==> config.mk <==
export PLATFORM = asap7
export DESIGN_NAME = prio_encoder_pipe
export DESIGN_NICKNAME = d
export VERILOG_FILES = /design/src/rtl/encoder_pkg.sv /design/src/rtl/enc_out_fifo.sv /design/src/rtl/prio_encoder_pipe.sv
export SDC_FILE = /design/constraint.sdc
export NUM_CORES = 1
export LEC_CHECK = 0
export BUFFER_PORTS_ARGS = -buffer_cell BUFx2_ASAP7_75t_R
export CORE_AREA = 0.5 0.5 4.9 5.1
export CORNER = BC
export DETAILED_ROUTE_END_ITERATION = 10
export DIE_AREA = 0 0 5.4 5.6
export GPL_ROUTABILITY_DRIVEN = 0
export MAX_ROUTING_LAYER = M5
export PLACE_DENSITY = 0.76
export SETUP_SLACK_MARGIN = 40.0
export SKIP_LAST_GASP = 1
export SLEW_MARGIN = 20
export SYNTH_ARGS = -nofsm -noshare
export SYNTH_HDL_FRONTEND = slang
export SYNTH_SLANG_ARGS = --single-unit
==> constraint.sdc <==
# times in ps, capacitances in fF
create_clock -name clk -period 220 [get_ports clk]
set_clock_uncertainty 5 [all_clocks]
set_input_delay 44 -clock clk [delete_from_list [all_inputs] [get_ports clk]]
set_output_delay 44 -clock clk [all_outputs]
set_load 1 [all_outputs]
==> src/rtl/encoder_pkg.sv <==
// ============================================================================
// encoder_pkg : shared types and the priority-search helper for prio_encoder_pipe
// Revision    : 1.0
// ============================================================================
`default_nettype none

package encoder_pkg;

  typedef enum logic {ENC_MSB_FIRST, ENC_LSB_FIRST} enc_mode_e;
  typedef enum logic {DIR_DOWN, DIR_UP} prio_dir_e;

  // Widest vector the search helper handles; IN_W must not exceed this.
  localparam int PRIO_MAX_W = 64;
  localparam int PRIO_IDX_W = 6;

  typedef struct packed {
    logic                  found;
    logic [PRIO_IDX_W-1:0] idx;
  } prio_res_t;

  // Walks from 'start' in direction 'dir', wrapping modulo (mask+1); first set bit wins.
  function automatic prio_res_t prio_find(input logic [PRIO_MAX_W-1:0] vec,
                                          input logic [PRIO_IDX_W-1:0] start,
                                          input prio_dir_e             dir,
                                          input logic [PRIO_IDX_W-1:0] mask);
    prio_res_t             res;
    logic [PRIO_IDX_W-1:0] pos;
    res = '0;
    for (int k = 0; k < PRIO_MAX_W; k++) begin
      if (dir == DIR_UP) pos = (start + PRIO_IDX_W'(k)) & mask;
      else               pos = (start - PRIO_IDX_W'(k)) & mask;
      if (!res.found && vec[pos]) begin
        res.found = 1'b1;
        res.idx   = pos;
      end
    end
    return res;
  endfunction

endpackage

`default_nettype wire

==> src/rtl/enc_out_fifo.sv <==
// ============================================================================
// enc_out_fifo : 2-entry synchronous FIFO with registered push_ready
// Revision     : 1.0
// ============================================================================
`default_nettype none

module enc_out_fifo #(
  parameter int W = 4
) (
  input  logic         clk,
  input  logic         reset,
  input  logic         push_valid,
  output logic         push_ready,
  input  logic [W-1:0] push_data,
  output logic         pop_valid,
  input  logic         pop_ready,
  output logic [W-1:0] pop_data
);

  logic [1:0]   count;
  logic [1:0]   count_nxt;
  logic [W-1:0] head_q;
  logic [W-1:0] tail_q;
  logic         ready_q;
  logic         do_push;
  logic         do_pop;

  assign do_push    = push_valid && ready_q;
  assign do_pop     = pop_valid && pop_ready;
  assign pop_valid  = (count != 2'd0);
  assign push_ready = ready_q;
  assign pop_data   = head_q;

  always_comb begin
    count_nxt = count;
    if (do_push && !do_pop)      count_nxt = count + 2'd1;
    else if (!do_push && do_pop) count_nxt = count - 2'd1;
  end

  // ready is registered from the next count so out_ready never reaches in_ready combinationally.
  always_ff @(posedge clk) begin
    if (!reset) begin
      count   <= 2'd0;
      ready_q <= 1'b0;
      head_q  <= '0;
      tail_q  <= '0;
    end else begin
      count   <= count_nxt;
      ready_q <= (count_nxt < 2'd2);
      if (do_pop)
        head_q <= do_push ? push_data : tail_q;
      else if (do_push && count == 2'd0)
        head_q <= push_data;
      if (do_push && !do_pop && count == 2'd1)
        tail_q <= push_data;
    end
  end

endmodule

`default_nettype wire

==> src/rtl/prio_encoder_pipe.sv <==
// ============================================================================
// prio_encoder_pipe : registered N-to-log2(N) priority encoder with 2-entry output buffer
// Optional macro PRIO_ENCODER_RR_EN selects round-robin priority instead of MODE.
// Revision          : 1.0
// ============================================================================
`default_nettype none

module prio_encoder_pipe
  import encoder_pkg::*;
#(
  parameter int        IN_W  = 4,
  parameter enc_mode_e MODE  = ENC_MSB_FIRST,
  localparam int       OUT_W = $clog2(IN_W)
) (
  input  logic             clk,
  input  logic             reset,
  input  logic             in_valid,
  output logic             in_ready,
  input  logic [IN_W-1:0]  data_in,
  output logic             out_valid,
  input  logic             out_ready,
  output logic [OUT_W-1:0] data_out,
  output logic             out_any,
  output logic             out_multi
);

  localparam logic [PRIO_IDX_W-1:0] IDX_MASK = PRIO_IDX_W'(IN_W - 1);
  localparam int                    ENTRY_W  = OUT_W + 2;

  logic [PRIO_MAX_W-1:0] vec_ext;
  logic [PRIO_IDX_W-1:0] search_start;
  prio_dir_e             search_dir;
  prio_res_t             winner;
  logic                  unused_win;
  logic [OUT_W-1:0]      enc_idx;
  logic                  enc_any;
  logic                  enc_multi;
  logic                  push;
  logic [ENTRY_W-1:0]    push_entry;
  logic [ENTRY_W-1:0]    head_entry;

  assign vec_ext = PRIO_MAX_W'(data_in);
  assign push    = in_valid && in_ready;

`ifdef PRIO_ENCODER_RR_EN
  logic [OUT_W-1:0] rr_ptr;

  assign search_start = PRIO_IDX_W'(rr_ptr);
  assign search_dir   = DIR_UP;

  // IN_W is a power of two, so the OUT_W-bit add wraps exactly at IN_W.
  always_ff @(posedge clk) begin
    if (!reset)
      rr_ptr <= '0;
    else if (push && enc_any)
      rr_ptr <= enc_idx + OUT_W'(1);
  end
`else
  assign search_start = (MODE == ENC_MSB_FIRST) ? IDX_MASK : '0;
  assign search_dir   = (MODE == ENC_MSB_FIRST) ? DIR_DOWN : DIR_UP;
`endif

  assign winner     = prio_find(vec_ext, search_start, search_dir, IDX_MASK);
  assign unused_win = ^winner.idx;
  assign enc_idx    = winner.idx[OUT_W-1:0];
  assign enc_any    = winner.found;
  // Clearing the lowest set bit leaves something only if two or more bits were set.
  assign enc_multi  = |(data_in & (data_in - IN_W'(1)));

  assign push_entry = {enc_idx, enc_any, enc_multi};

  enc_out_fifo #(
    .W (ENTRY_W)
  ) u_fifo (
    .clk        (clk),
    .reset      (reset),
    .push_valid (in_valid),
    .push_ready (in_ready),
    .push_data  (push_entry),
    .pop_valid  (out_valid),
    .pop_ready  (out_ready),
    .pop_data   (head_entry)
  );

  assign {data_out, out_any, out_multi} = head_entry;

endmodule

`default_nettype wire
### Word level (Yosys, flattened, before mapping)

Cells that the tools add are included.

| operators by class | value |
|---|---|
| add/sub/neg operators | 3 |
| order comparisons | 1 |
| equality and inequality tests | 1 |
| multiplexer cells | 69 |
| bitwise gates (word level) | 1 |
| reductions and logical operators | 138 |

Operator list:

| kind | number |
|---|---|
| $mux W7 | 64 |
| $logic_and A1 B1 Y1 | 69 |
| $logic_not A1 Y1 | 65 |
| $mux W4 | 3 |
| $and A4 B4 Y4 | 1 |
| $mux W2 | 2 |
| $reduce_bool A2 Y1 | 2 |
| $reduce_or A4 Y1 | 1 |
| $sub A4 B1 Y4 const B | 1 |
| $add A2 B1 Y2 const B | 1 |
| $eq A2 B1 Y1 const B | 1 |
| $logic_not A2 Y1 | 1 |
| $lt A2 B2 Y1 const B | 1 |
| $sub A2 B1 Y2 const B | 1 |

| storage, ports and cells | value |
|---|---|
| register bits | 11 |
| input bits | 8 |
| output and inout bits | 6 |
| logic and storage cells | 217 |

### Logic depth before layout (Yosys ltp)

Gate-level depths: netlist of run 1.

| logic depth | value |
|---|---|
| depth after elaboration | 192 |
| mapped depth | 6 |
| depth with buffers taken out | 4 |

### Hierarchy

A second synthesis of run 1 with hierarchy kept.

| unflattened totals | value |
|---|---|
| cells, all modules | 70 |
| area total of the unflattened synthesis | 8.733 µm² |

By module, submodules not included:

| module | instances | cells each | area an instance (µm²) | seq. area each (µm²) |
|---|---|---|---|---|
| enc_out_fifo | 1 | 63 | 8.004 | 3.208 |
| prio_encoder_pipe | 1 | 7 | 0.729 | 0.000 |

### Worst setup path before layout of run 1

OpenSTA, ideal clock, no wires.

| path | value |
|---|---|
| path kind | register to register |
| start point | register u_fifo.count[0] |
| end point | register u_fifo.tail_q[1] |
| setup time | 15.2 ps |
| arrival | 147.3 ps |
| required time | 199.8 ps |
| slack | 52.5 ps |
| cell stages (with the launch flop) | 6 |
| buffers on the path | 1 |
| period minus slack after synthesis | 167.5 ps |
| cells stage by stage | DFFHQNx1 -> OR2x2 -> OR4x1 -> BUFx6f -> NAND2x1 -> AND3x2 |

| on the way | value |
|---|---|
| longest elaborated chain between the ends | 5 |
| elaborated cells between the ends (all ways) | 6 |
| classes of those cells | 1 x eq/ne; 5 x reduce/logical |

RTL lines:

| element | line | RTL |
|---|---|---|
| start, declared | enc_out_fifo.sv:20 | `logic [1:0] count;` |
| start signal, assigned | enc_out_fifo.sv:48 | `count <= count_nxt;` |
| $reduce_bool A2 Y1 | enc_out_fifo.sv:30 | `assign pop_valid = (count != 2'd0);` |
| $logic_and A1 B1 Y1 | enc_out_fifo.sv:29 | `assign do_pop = pop_valid && pop_ready;` |
| $logic_not A1 Y1 | enc_out_fifo.sv:54 | `if (do_push && !do_pop && count == 2'd1)` |
| $logic_and A1 B1 Y1 | enc_out_fifo.sv:54 |  |
| $logic_and A1 B1 Y1 * | enc_out_fifo.sv:54 |  |
| end signal, assigned | enc_out_fifo.sv:55 | `tail_q <= push_data;` |
| end, declared | enc_out_fifo.sv:23 | `logic [W-1:0] tail_q;` |

Mark *: on every way between the ends. The rest lies on a longest branch, timed or not.
A chain may end at the register's enable or synchronous reset.

### Final worst setup path of run 1

Ends and elaborated chain as after synthesis.

==> results.cfg, run 1 <==
[routing]
ant_nets = 0
drcViolationCount = 0
vias = 732
via_per_inst = 5.86
drt-pass1-iter-count = 4
wl_per_cell_um = 1.22
routed_wl_um = 152
dr.first_iter.drc_count = 5

[sta]
fin_crit_sh_pct = 79.1
rsz0062_at_grt = no
setup_ws_ps = 45.9
hold_viol_final = 0
finalSetupViolations = 0
timing.fmax_ghz = 5.74
tns_ps = 0
relSlewSlack_pct = 83.9
tightest_slew_ps = 51.4
period_minus_slack_ps = 174
slew_violations = 0

[worst_setup_path]
crit_type = flip-flop to flip-flop
reg2reg_slack_ps = 46
required_ps = 238
arrival_ps = 192
startpoint = u_fifo.count[0]
reg2reg_to = u_fifo.tail_q[1]
cp-end-kind = flip-flop
startpoint_type = flip-flop
r2r_cells = 4
critPathMaxFanout = 8
r2r_start = u_fifo.count[0]

[placement]
post-dp-hpwl_um = 119
io_buffers = 13
place_ws_ps = 32.3

[finish]
regArea_um2 = 3.22
num_antenna_cells = 0
final_common_cell = BUFx2
syn_to_final_growth_pct = 17.6
layout_common_cells = BUFx2, INVx1, DFFHQNx1
drive_gt1_share_pct = 45.2
final_nets = 102
fillers = 107
multi_input_area_um2 = 5.70

[synth]
syn_area_um2 = 9.84
yosys_warnings = 1
yosysSeqAreaShare_pct = 32.6
synth_fp_nets = 88
ys_ff_latch = 11
syn_area_per_cell_um2 = 0.123
synth_top_area_share_pct = 32.6
netlist_instances = 80
synth.distinct_cells = 25
yosys.area.top_type = DFFHQNx1
yosys-top-cells-area = DFFHQNx1, OA211x2, OR3x1

[worst_hold_path]
hp-class = input port to flip-flop
min_to = u_fifo.push_ready
holdPathStages = 2
min-delay-start = reset

[power]
peakVddDrop_mv = 6.23
combPwrFrac_pct = 22.6
p_sw_share_pct = 27.9
internal-power_mw = 0.126
clkPwrFrac_pct = 29.1
netSwitchingPower_mw = 0.0485
p_per_area_mw_per_mm2 = 15000
seq_power_share_pct = 48.3
leakagePower_nw = 6.90

[die]
start_util_pct = 52.7
die_width_um = 5.40
fp-row-count = 16
core_area_um2 = 18.7
dieHeight_um = 5.60
io_pins = 14
dieArea_um2 = 30.2

[clocking]
cts-root-buf = BUFx2
clkSlewWorstSetupHoldPaths_ps = 16
worstSkewPairLatency_ps = 30
h-tree-depth = 1
cts_sinks = 11
numCtsBuffers = 3
cts_max_path_buffers = 2
cts_tree = built
ctsHoldBuffers = 0

[job]
drv_cap = 0

[run_status]
status = completed

[grt]
grt_overflow = 0
grt_util_all_layers_pct = 9.16
grt_pass1_wl_um = 260
grt_pass1_vias = 675
grt_max_degree = 11
routing by layer:
metal / GRT usage [%] / wire length, um / share of wire [%] / up-vias
M1: - / - / - / 306
M2: 15.5 / 58 / 38 / 378
M3: 13.5 / 74 / 49 / 36
M4: 1.75 / 10 / 6.6 / 12
M5: 3.90 / 9 / 5.9 / 0
M6: - / 0 / 0 / 0
M7: - / 0 / 0 / -
synth_stat cells:
master	number
AND5x1	1
AOI21x1	4
AO21x1	2
BUFx2	1
NOR3x1	1
XNOR2x2	1
MAJx2	1
OAI22x1	1
NAND2x2	1
AND4x1	1
OR4x1	1
AND2x2	7
NOR2x1	1
INVx1	11
OR3x1	8
AO221x1	3
BUFx6f	2
NAND2x1	7
OA21x2	4
BUFx3	1
OR2x2	1
DFFHQNx1	11
AND3x2	2
OA211x2	6
AO33x2	1
repair_timing:
item                       4_1_cts  5_1_grt
setup buffers                    0        0
resized for setup                0        1
setup endpoints to repair        0        3
power groups by stage:
stage,clock network [mW],registers [mW],logic [mW]
after floorplan,0,0.0862,0.0317
after global placement,0,0.0865,0.0394
after detailed placement,0,0.0865,0.0395
after CTS,0.0511,0.0840,0.0396
after global routing,0.0537,0.0843,0.0413
final,0.0507,0.0841,0.0394
worst max-delay path, stage by stage (launching register included):
cell and delay (ps):
DFFHQNx2 54, OR2x2 24, OR4x1 46, NAND2x1 14, AND3x2 21
logic make-up after synthesis:
family	after synthesis	synth area share, %
AND/OR/NAND/NOR	31	29.8
AO/OA/AOI/OAI	21	25.2
buffers and inverters	15	9.48
flip-flops	11	32.6
XOR/XNOR	1	1.63
adder cells (fa/ha/maj)	1	1.33
state kept, by name, summed over array words and instances, names as in the netlist:
signal and flops:
u_fifo.tail_q 4, u_fifo.push_ready 1, u_fifo.pop_data 4, u_fifo.count 2
final cells by class:
| cell class | count | share of cell area (%) |
|---|---|---|
| clock buffer | 4 | 2.52 |
| timing repair buffer | 13 | 8.19 |
| sequential | 11 | 27.8 |
| inverter | 11 | 4.16 |
| multi-input combinational | 54 | 49.2 |
| tap | 32 | 8.06 |
metrics by stage:
stage / area (um2) / total power [mW] / util, % / cells / hold WS [ps]
global route: 11.6 / 0.179 / 62.0 / 125 / 29.3
floorplan: 9.84 / 0.118 / - / 80 / 38.5
CTS: 11.6 / 0.175 / 62.0 / 125 / 29.8
global placement: 11.3 / 0.126 / 60.4 / 121 / 39.6
detailed placement: 11.3 / 0.126 / 60.4 / 121 / 39.7
finish: 11.6 / 0.174 / 62.0 / 125 / 29.7
worst max-delay path by stage:
stage,to,slack (ps),cells past startpoint
final,u_fifo.tail_q[1],46,4
after CTS,u_fifo.tail_q[1],43,4
after global placement,u_fifo.tail_q[1],37,5
after global routing,out_valid,42,2
after detailed placement,u_fifo.tail_q[1],32,5
after floorplan,u_fifo.tail_q[1],53,5
Note: power is estimated with default switching activity, not from simulation.
==> run 2, diff against run 1 <==
--- a/config.mk
+++ b/config.mk
@@ -6,13 +6,13 @@
 export NUM_CORES = 1
 export LEC_CHECK = 0
 export BUFFER_PORTS_ARGS = -buffer_cell BUFx2_ASAP7_75t_R
-export CORE_AREA = 0.5 0.5 4.9 5.1
+export CORE_AREA = 0.5 0.5 5.1 5.3
 export CORNER = BC
 export DETAILED_ROUTE_END_ITERATION = 10
-export DIE_AREA = 0 0 5.4 5.6
+export DIE_AREA = 0 0 5.6 5.8
 export GPL_ROUTABILITY_DRIVEN = 0
 export MAX_ROUTING_LAYER = M5
-export PLACE_DENSITY = 0.76
+export PLACE_DENSITY = 0.74
 export SETUP_SLACK_MARGIN = 40.0
 export SKIP_LAST_GASP = 1
 export SLEW_MARGIN = 20
==> constraint.sdc (replaced) <==
# times in ps, capacitances in fF
create_clock -name clk -period 160 [get_ports clk]
set_clock_uncertainty 5 [all_clocks]
set_input_delay 32 -clock clk [delete_from_list [all_inputs] [get_ports clk]]
set_output_delay 32 -clock clk [all_outputs]
set_load 1 [all_outputs]
==> run 2 against run 1 <==
- hold slack got worse by 11 ps
- power up 47%
- cell count is 14% higher
- sequential share of layout area fell by 3.6 points
- largest cell class unchanged
==> results.cfg, run 2 (synthesized netlist as in run 1, its figures left out) <==
[run_status]
status = completed

[placement]
io_buffers = 13
dpl_cell_area_um2 = 12.1
post-dp-hpwl_um = 127

[power]
p_per_area_mw_per_mm2 = 19200
peakVddDrop_mv = 5.86
leakagePower_nw = 9.05
power.total_mw = 0.257

[worst_setup_path]
timing.critical_path.buf_inv = 2
reg2reg_to = u_fifo.push_ready
r2r_start = u_fifo.count[0]
required_ps = 123
r2r_cells = 6
slowest_stage = DFFHQNx2
critPathMaxFanout = 7
startpoint_type = flip-flop
cp-end-kind = output pin
crit_chain = BUFx6f > NAND2x2 > BUFx3
cp_top_family = flip-flops
critPathMaxStageDelay_ps = 44
reg2reg_slack_ps = 4
crit_type = flip-flop to output pin
arrival_ps = 120

[finish]
layout_common_cells = BUFx3, BUFx2, INVx1, DFFHQNx1, OR3x1
post-route-util_pct = 64.1
finalInstanceArea_um2 = 13.4
final_common_cell = BUFx3
regArea_um2 = 3.24
num_antenna_cells = 0
syn_to_final_growth_pct = 35.7
multi_input_area_um2 = 5.92
final_nets = 117
drive_gt1_share_pct = 60.2
fillers = 112

[clocking]
cts-root-buf = BUFx2
numCtsBuffers = 3
cts_max_path_buffers = 2
clkSlewWorstSetupHoldPaths_ps = 15
cts_sinks = 11
worstSkewPairLatency_ps = 29
ctsHoldBuffers = 0
h-tree-depth = 1
cts_tree = built

[routing]
via_per_inst = 5.53
wl_per_cell_um = 1.20
drt-pass1-iter-count = 4
routed_wl_um = 170
drcViolationCount = 0
vias = 785
dr.first_iter.drc_count = 6
ant_nets = 0

[sta]
period_minus_slack_ps = 157
timing.fmax_ghz = 6.37
fin_crit_sh_pct = 98.2
hold_viol_final = 0
slew_violations = 0
finalSetupViolations = 0
tightest_slew_ps = 29.6
relSlewSlack_pct = 90.8
rsz0062_at_grt = yes

[grt]
grt_pass1_vias = 760
grt_overflow = 0
grt_util_all_layers_pct = 9.73
grt_pass1_wl_um = 297
grt_max_degree = 11

[die]
io_pins = 14
die_width_um = 5.60
fp-row-count = 17
dieArea_um2 = 32.5
core_area_um2 = 20.8
dieHeight_um = 5.80
start_util_pct = 47.3

[worst_hold_path]
min-delay-start = reset
holdPathStages = 2
min_to = u_fifo.tail_q[3]
hp-class = input port to flip-flop

[job]
drv_cap = 0
==> run 2: where the power goes <==
part / internal, mW / switching, mW / leakage [nW]
combinational: 0.0415 / 0.0313 / 7.00
sequential: 0.111 / 0.00327 / 1.87
clock: 0.0332 / 0.0361 / 0.174
==> run 2: what timing repair did <==
| action | in CTS | in global routing |
|---|---|---|
| pin swaps | 5 | 8 |
| setup buffers | 6 | 2 |
| resized for setup | 9 | 1 |
| setup endpoints to repair | 17 | 17 |
==> run 2: per-stage QoR <==
step | std cells | TNS [ps] | hold slack, ps | setup WS (ps)
after floorplan | 80 | -0.113 | 38.5 | -0.113
after global placement | 130 | -0.638 | 39.9 | -0.529
after detailed placement | 130 | -0.154 | 39.6 | -0.154
after CTS | 140 | 0 | 18.0 | 2.65
after global routing | 142 | -1.13 | 17.8 | -1.13
final | 142 | 0 | 18.7 | 2.90
==> run 2: area by class of cell <==
| type | instances | area share [%] |
|---|---|---|
| Sequential cell | 11 | 24.2 |
| Multi-Input combinational cell | 54 | 44.3 |
| Inverter | 11 | 3.82 |
| Timing Repair Buffer | 28 | 18.0 |
| Tap cell | 34 | 7.42 |
| Clock buffer | 4 | 2.18 |
==> run 2: worst max path at each step <==
stage                         start          endpoint  depth (start not counted)
CTS                 u_fifo.count[0]         out_valid                          3
finish              u_fifo.count[0]         out_valid                          3
global placement          out_ready  u_fifo.tail_q[1]                          5
floorplan           u_fifo.count[0]  u_fifo.tail_q[1]                          5
detailed placement        out_ready  u_fifo.tail_q[1]                          5
global route        u_fifo.count[0]         out_valid                          3
==> run 2: layer usage <==
layer / global-route usage, % / vias up / share of wire (%) / wire length (um)
M5: 3.74 / 0 / 4.1 / 7
M2: 17.4 / 414 / 41 / 70
M4: 1.41 / 8 / 4.1 / 7
M7: - / - / 0 / 0
M1: - / 336 / - / -
M6: - / 0 / 0 / 0
M3: 14.3 / 27 / 49 / 84
